`src/rtl/alu_rr_arbiter.sv`:
```
// Round-robin arbiter sharing one external ALU between two requesters; ALU_ARB_OPCHK_EN adds opcode checking.
// Latency: rsp_valid two edges after the grant edge (one edge for a rejected opcode when checking is enabled).
// Backpressure: one op in flight; ready is offered only while idle, and the response is held until rsp_ready.
module alu_rr_arbiter #(
  parameter int WIDTH = 32
) (
  input  logic             clk,
  input  logic             rst_n,
  input  logic             req0_valid,
  output logic             req0_ready,
  input  logic [3:0]       req0_ctl,
  input  logic [WIDTH-1:0] req0_a,
  input  logic [WIDTH-1:0] req0_b,
  input  logic             req1_valid,
  output logic             req1_ready,
  input  logic [3:0]       req1_ctl,
  input  logic [WIDTH-1:0] req1_a,
  input  logic [WIDTH-1:0] req1_b,
  output logic [3:0]       alu_ctl,
  output logic [WIDTH-1:0] alu_a,
  output logic [WIDTH-1:0] alu_b,
  input  logic [WIDTH-1:0] alu_out,
  input  logic             alu_zero,
  output logic             rsp_valid,
  input  logic             rsp_ready,
  output logic             rsp_id,
  output logic [WIDTH-1:0] rsp_data,
  output logic             rsp_zero,
  output logic             rsp_err,
  output logic             busy
);

  typedef enum logic [1:0] {
    IDLE = 2'd0,
    EXEC = 2'd1,
    RESP = 2'd2
  } state_t;

  state_t           state;
  logic             last_grant;
  logic             gnt0;
  logic             gnt1;
  logic             take;
  logic [3:0]       sel_ctl;
  logic [WIDTH-1:0] sel_a;
  logic [WIDTH-1:0] sel_b;

  // On a tie the requester that was not granted last time wins.
  always_comb begin
    gnt0 = (state == IDLE) && req0_valid && (!req1_valid || last_grant);
    gnt1 = (state == IDLE) && req1_valid && (!req0_valid || !last_grant);
  end

  assign take       = gnt0 | gnt1;
  assign req0_ready = gnt0;
  assign req1_ready = gnt1;

  always_comb begin
    sel_ctl = req0_ctl;
    sel_a   = req0_a;
    sel_b   = req0_b;
    if (gnt1) begin
      sel_ctl = req1_ctl;
      sel_a   = req1_a;
      sel_b   = req1_b;
    end
  end

`ifdef ALU_ARB_OPCHK_EN
  logic sel_legal;
  logic err_q;

  always_comb begin
    sel_legal = 1'b0;
    case (sel_ctl)
      4'd0, 4'd1, 4'd2, 4'd6, 4'd7, 4'd12: sel_legal = 1'b1;
      default:                             sel_legal = 1'b0;
    endcase
  end

  assign rsp_err = err_q;
`else
  assign rsp_err = 1'b0;
`endif

  always_ff @(posedge clk) begin
    if (!rst_n) begin
      state      <= IDLE;
      last_grant <= 1'b1;
      alu_ctl    <= 4'd0;
      alu_a      <= '0;
      alu_b      <= '0;
      rsp_valid  <= 1'b0;
      rsp_id     <= 1'b0;
      rsp_data   <= '0;
      rsp_zero   <= 1'b0;
      busy       <= 1'b0;
`ifdef ALU_ARB_OPCHK_EN
      err_q      <= 1'b0;
`endif
    end else begin
      case (state)
        IDLE: begin
          if (take) begin
            last_grant <= gnt1;
            rsp_id     <= gnt1;
            busy       <= 1'b1;
`ifdef ALU_ARB_OPCHK_EN
            // A rejected opcode never reaches the ALU; it is answered directly.
            if (!sel_legal) begin
              rsp_data  <= '0;
              rsp_zero  <= 1'b0;
              err_q     <= 1'b1;
              rsp_valid <= 1'b1;
              state     <= RESP;
            end else begin
              alu_ctl <= sel_ctl;
              alu_a   <= sel_a;
              alu_b   <= sel_b;
              err_q   <= 1'b0;
              state   <= EXEC;
            end
`else
            alu_ctl <= sel_ctl;
            alu_a   <= sel_a;
            alu_b   <= sel_b;
            state   <= EXEC;
`endif
          end
        end
        EXEC: begin
          rsp_data  <= alu_out;
          rsp_zero  <= alu_zero;
          rsp_valid <= 1'b1;
          state     <= RESP;
        end
        RESP: begin
          if (rsp_ready) begin
            rsp_valid <= 1'b0;
            busy      <= 1'b0;
            state     <= IDLE;
          end
        end
        default: begin
          state <= IDLE;
        end
      endcase
    end
  end

endmodule

```
`config.mk`:
```
export PLATFORM = ihp-sg13g2
export DESIGN_NAME = alu_rr_arbiter
export DESIGN_NICKNAME = d
export VERILOG_FILES = /design/src/rtl/alu_rr_arbiter.sv
export SDC_FILE = /design/constraint.sdc
export NUM_CORES = 1
export LEC_CHECK = 0
export ABC_AREA = 1
export BUFFER_PORTS_ARGS = -buffer_cell sg13g2_buf_2
export CAP_MARGIN = 0
export CORE_ASPECT_RATIO = 1.4
export CORE_MARGIN = 25
export CORE_UTILIZATION = 40
export CTS_CLUSTER_SIZE = 7
export DETAILED_ROUTE_END_ITERATION = 8
export PLACE_DENSITY_LB_ADDON = 0.25
export SLEW_MARGIN = 10
export SYNTH_ARGS = -nofsm -noshare
export SYNTH_HDL_FRONTEND = slang
export SYNTH_SLANG_ARGS = --single-unit
```
`constraint.sdc`:
```
create_clock -name clk -period 1.3 [get_ports clk]
set_input_delay 0.195 -clock clk [delete_from_list [all_inputs] [get_ports clk]]
set_output_delay 0.195 -clock clk [all_outputs]
set_load 0.01 [all_outputs]
```
* Word level (Yosys, flattened, before mapping)
Index checks and enable logic that the tools add are counted.
** Storage, ports and cells
- Memories :: 0
- Input port bits :: 174
- Word-level logic and storage cells :: 41
- Memory bits (read-only) :: 0
- Register bits :: 107
- Memory bits (writable) :: 0
- Latch bits :: 0
** Cells by class
- Shift-type cells :: 0
- Bitwise operators :: 1
- Equality and inequality tests :: 4
- Add/subtract/negate cells :: 0
- Divide/modulo/power cells :: 0
- Mux-type cells :: 10
- Multipliers :: 0
- $lt $le $gt $ge :: 0
- Reductions and logical operators :: 16
** Operator list (count)
- $mux 32 :: 2
- $pmux 2 s3 :: 1
- $reduce_and 2->1 :: 3
- $logic_and 1x1->1 :: 4
- $mux 2 :: 2
- $mux 4 :: 1
- $ne 2x2->1 const B :: 2
- $pmux 1 s2 :: 2
- $reduce_bool 2->1 :: 2
- $logic_not 1->1 :: 3
- $reduce_and 3->1 :: 1
- $eq 2x1->1 const B :: 1
- $eq 2x2->1 const B :: 1
- $logic_not 2->1 :: 1
- $logic_or 1x1->1 :: 2
- $mux 1 :: 2
- $or 1x1->1 :: 1

* Depth between registers and ports, before layout
- Depth in word-level cells :: 6
- Gate-level depth with buffers :: 11
- Gate-level depth less buffers :: 7

* Least setup slack after synthesis
OpenSTA, ideal clock, no wires.
- Path type :: register -> register
- Start :: register state[1]
- End :: register alu_a[0]
- Slack :: 0.378 ns
- Setup time :: 0.118 ns
- Data arrival time :: 0.804 ns
- Cell stages (with the launch flop) :: 11
- Period minus slack after synthesis :: 0.922 ns
- Cells stage by stage :: dfrbpq_1 -> nor2_2 -> nand3_1 -> buf_4 -> nand2_2 -> buf_8 -> buf_8 -> buf_8 -> nand2_2 -> nor2b_1 -> nor2_1
** Between the ends
- Longest elaborated chain between the ends :: 5
** RTL lines
- from (decl) :: RTL line 39 : state_t state;
- from (signal assigned) :: RTL line 88 : state <= IDLE;
- from (signal assigned) :: RTL line 127 : state <= EXEC;
- from (signal assigned) :: RTL line 135 : state <= RESP;
- $logic_not 2->1 * :: RTL line 50, 51, 102
- $logic_and 1x1->1, on equally long branches (2 in a row) :: RTL line 50, 51
- $or 1x1->1 :: RTL line 54 : assign take = gnt0 | gnt1;
- $reduce_and 2->1 (no source line)
- to (signal assigned) :: RTL line 125 : alu_a <= sel_a;
- to (decl) :: RTL line 20 : output logic [WIDTH-1:0] alu_a,
Every way passes the cells marked *; elsewhere a longest branch is shown, timed or not.
A chain may end at the register's enable or synchronous reset.

* Worst setup path in the final report
- Start :: register state[1]
- End :: output req1_ready
** Between the ends
- Longest elaborated chain between the ends :: 3
** RTL lines
- $logic_not 2->1 :: RTL line 51 : gnt1 = (state == IDLE) && req1_valid && (!req0_valid || !last_grant);
- $logic_and 1x1->1 (2 in a row) :: RTL line 51
- to (decl) :: RTL line 15 : output logic req1_ready,
Every way passes these cells.

==> flow_metrics.py <==
metrics = {
    "logic_synthesis": {
        "ys_seq_area_share_pct": 47.8,
        "ys_ff_latch": 107,
        "synthCells": 838,
        "ys_warn_count": 1,
        "ys_types": 18,
        "synthesis.area_um2": 11000,
        "syn_area_per_cell_um2": 13.1,
        "synth_ff_type": "dfrbpq_1",
    },
    "timing": {
        "rsz0062_at_grt": "false",
        "tightest_slew_ns": 0.190,
        "period_share_pct": 92.4,
        "finalMaxSlewViolations": 0,
        "tns_ns": 0,
        "drv_fanout": 1,
        "whs_ns": 0.0613,
        "hold_viol_final": 0,
        "worst_slack_ns": 0.0982,
        "slew-limit-headroom_pct": 92.4,
        "setup_violations": 0,
        "fin_skew_ns": 0.00315,
        "period_minus_slack_ns": 1.20,
        "timing.fmax_ghz": 0.832,
    },
    "clocking": {
        "clock_latency_ns": 0.29,
        "cts_tree": "built",
        "htree_num_levels": 4,
        "numCtsBuffers": 17,
        "clockBufferDepth": 2,
        "ctsRootBufferMaster": "buf_8",
        "cts.clk_slew.worst_paths_ns": 0.03,
        "cts.sinks": 107,
    },
    "place": {
        "dpl.hpwl_mm": 25.3,
        "gp_congestion": 0.582,
        "dp_slack_ns": 0.0546,
        "io_buffer_count": 279,
        "placed_area_um2": 14600,
    },
    "die": {
        "fp.dieArea_um2": 46700,
        "coreArea_um2": 26800,
        "chipWidth_um": 190,
        "io-pin-count": 281,
        "die_h_um": 246,
        "taps": 0,
        "row_count": 51,
        "initial_core_util_pct": 40.9,
    },
    "global_routing": {
        "gr-total-overflow": 0,
        "antenna_found_initial": 0,
        "grt_pass1_wl_mm": 44.2,
        "grt_start_max_net_pins": 17,
        "track_usage_pct": 8.56,
        "grt_pass1_vias": 6335,
    },
    "hold_path": {
        "hold_path_class": "input port to register",
    },
    "run": {
        "cap_violations": 0,
    },
    "pwr": {
        "vdd_drop_max_uv": 18400,
        "leakage_nw": 783,
        "power_density_nw_per_um2": 640,
    },
    "final_layout": {
        "nNetsFinal": 1457,
        "syn_to_final_growth_pct": 40.7,
        "drive_gt1_share_pct": 27.0,
        "diodes": 0,
        "finalInstanceArea_um2": 15400,
    },
    "setup_path": {
        "worstSetupStartpointType": "register",
        "critPathMaxStageDelay_ns": 0.20,
        "setup.worst_path.end_class": "output port",
        "cpMaxStageDelayCell": "dfrbpq_2",
        "crit_fanout": 7,
        "cp.required_ns": 1.11,
        "critPathArrivalTime_ns": 1.01,
        "cpMostUsedCell": "buf_2",
        "crit_path_cell_trace": "nor2_2, nand3_1, buf_2, inv_8, buf_8, buf_2",
        "worst-setup-path-type": "register to output port",
    },
    "detailed_routing": {
        "drtIter0Drc": 320,
        "routedWlPerCell_um": 23.4,
        "via_count": 5976,
        "drc_errors": 0,
        "wl_metal3_mm": 13.7,
        "wl_metal4_um": 461,
        "wirelength_metal2_mm": 15.9,
        "wirelength_mm": 30.0,
        "drtAntennaViolNets": 0,
        "via_per_inst": 4.65,
        "drt_first_pass_iters": 6,
    },
    "run_status": {
        "violations": "fanout limit",
        "status": "complete, but fails checks",
    },
}
## where the power goes
group	switching [mW]	total, mW	internal, mW
Sequential	0.129	5.13	5.00
Clock	0.998	2.85	1.85
Combinational	1.02	1.90	0.881
## cell type report
type,instances,area (um2)
clock inverters,5,27.2
clock buffers,17,749
multi-input cells,561,4500
tie cells,108,784
repair buffers,380,3530
inverters,108,601
fillers,1638,11400
flip-flops and latches,107,5240
## worst max-delay path, delay by kind of cell (launching register included)
| family | cells | cell delay (ns) |
|---|---|---|
| AND/OR/NAND/NOR | 2 | 0.18 |
| flip-flops | 1 | 0.20 |
| buffers and inverters | 4 | 0.34 |
## what timing repair did
action / 4_1_cts / 5_1_grt
pin swaps: 1 / 2
setup buffers: 2 / 0
setup endpoints to repair: 1 / 63
gates resized for setup: 3 / 9
hold buffers: 0 / 0
## cell families after synthesis
group	synth area share [%]
buf+inv	11.1
simple gates	35.2
other cells	0.132
compound gates	5.79
flops	47.8
## layer usage
layer | GRT usage [%] | vias to the layer above | share of wire, %
Metal1 | - | 3395 | -
Metal2 | 21.0 | 2514 | 53
Metal3 | 13.9 | 67 | 45
Metal4 | 0.0940 | 0 | 1.5
Metal5 | 0 | - | 0
## worst paths after layout
check             start          end  slack, ns  cells past startpoint
min reg2reg      rsp_id       rsp_id       0.30                      2
max            state[1]   req1_ready        0.1                      6
min          alu_out[5]  rsp_data[5]       0.06                      3
max reg2reg    state[1]     alu_a[5]       0.17                      9
## metrics by stage
stage	util, %	power, mW	instances
6_report	57.5	9.88	1286
5_1_grt	57.5	10.3	1286
4_1_cts	57.4	9.97	1287
3_5_place_dp	54.4	7.07	1263
3_3_place_gp	54.4	7.05	1263
2_1_floorplan	-	6.21	944
## state kept, by name, summed over array words and instances (netlist names)
signal	cells
alu_a	32
alu_b	32
alu_ctl	4
busy	1
last_grant	1
rsp_data	32
rsp_id	1
rsp_valid	1
rsp_zero	1
state	2
## synthesized netlist by cell type (10+ instances only)
| library cell | count | area [um2] |
|---|---|---|
| buf_2 | 23 | 209 |
| o21ai_1 | 33 | 299 |
| nor2b_1 | 68 | 617 |
| nand3_1 | 72 | 653 |
| nor2_1 | 71 | 515 |
| inv_1 | 107 | 582 |
| nand2_2 | 10 | 109 |
| nand2_1 | 268 | 1950 |
| a21oi_1 | 37 | 336 |
| buf_1 | 25 | 181 |
| dfrbpq_1 | 107 | 5240 |
## cell usage in the layout, fill, tap and decap left out
cell type	instances
a21oi_1	37
buf_1	63
buf_16	16
buf_2	299
buf_4	7
buf_8	12
dfrbpq_1	106
dfrbpq_2	1
inv_1	112
inv_8	1
nand2_1	268
nand2_2	10
nand3_1	72
nand3b_1	1
nor2_1	71
nor2_2	1
nor2b_1	68
o21ai_1	33
tiehi	107
tielo	1
(Power assumes the default switching activity.)
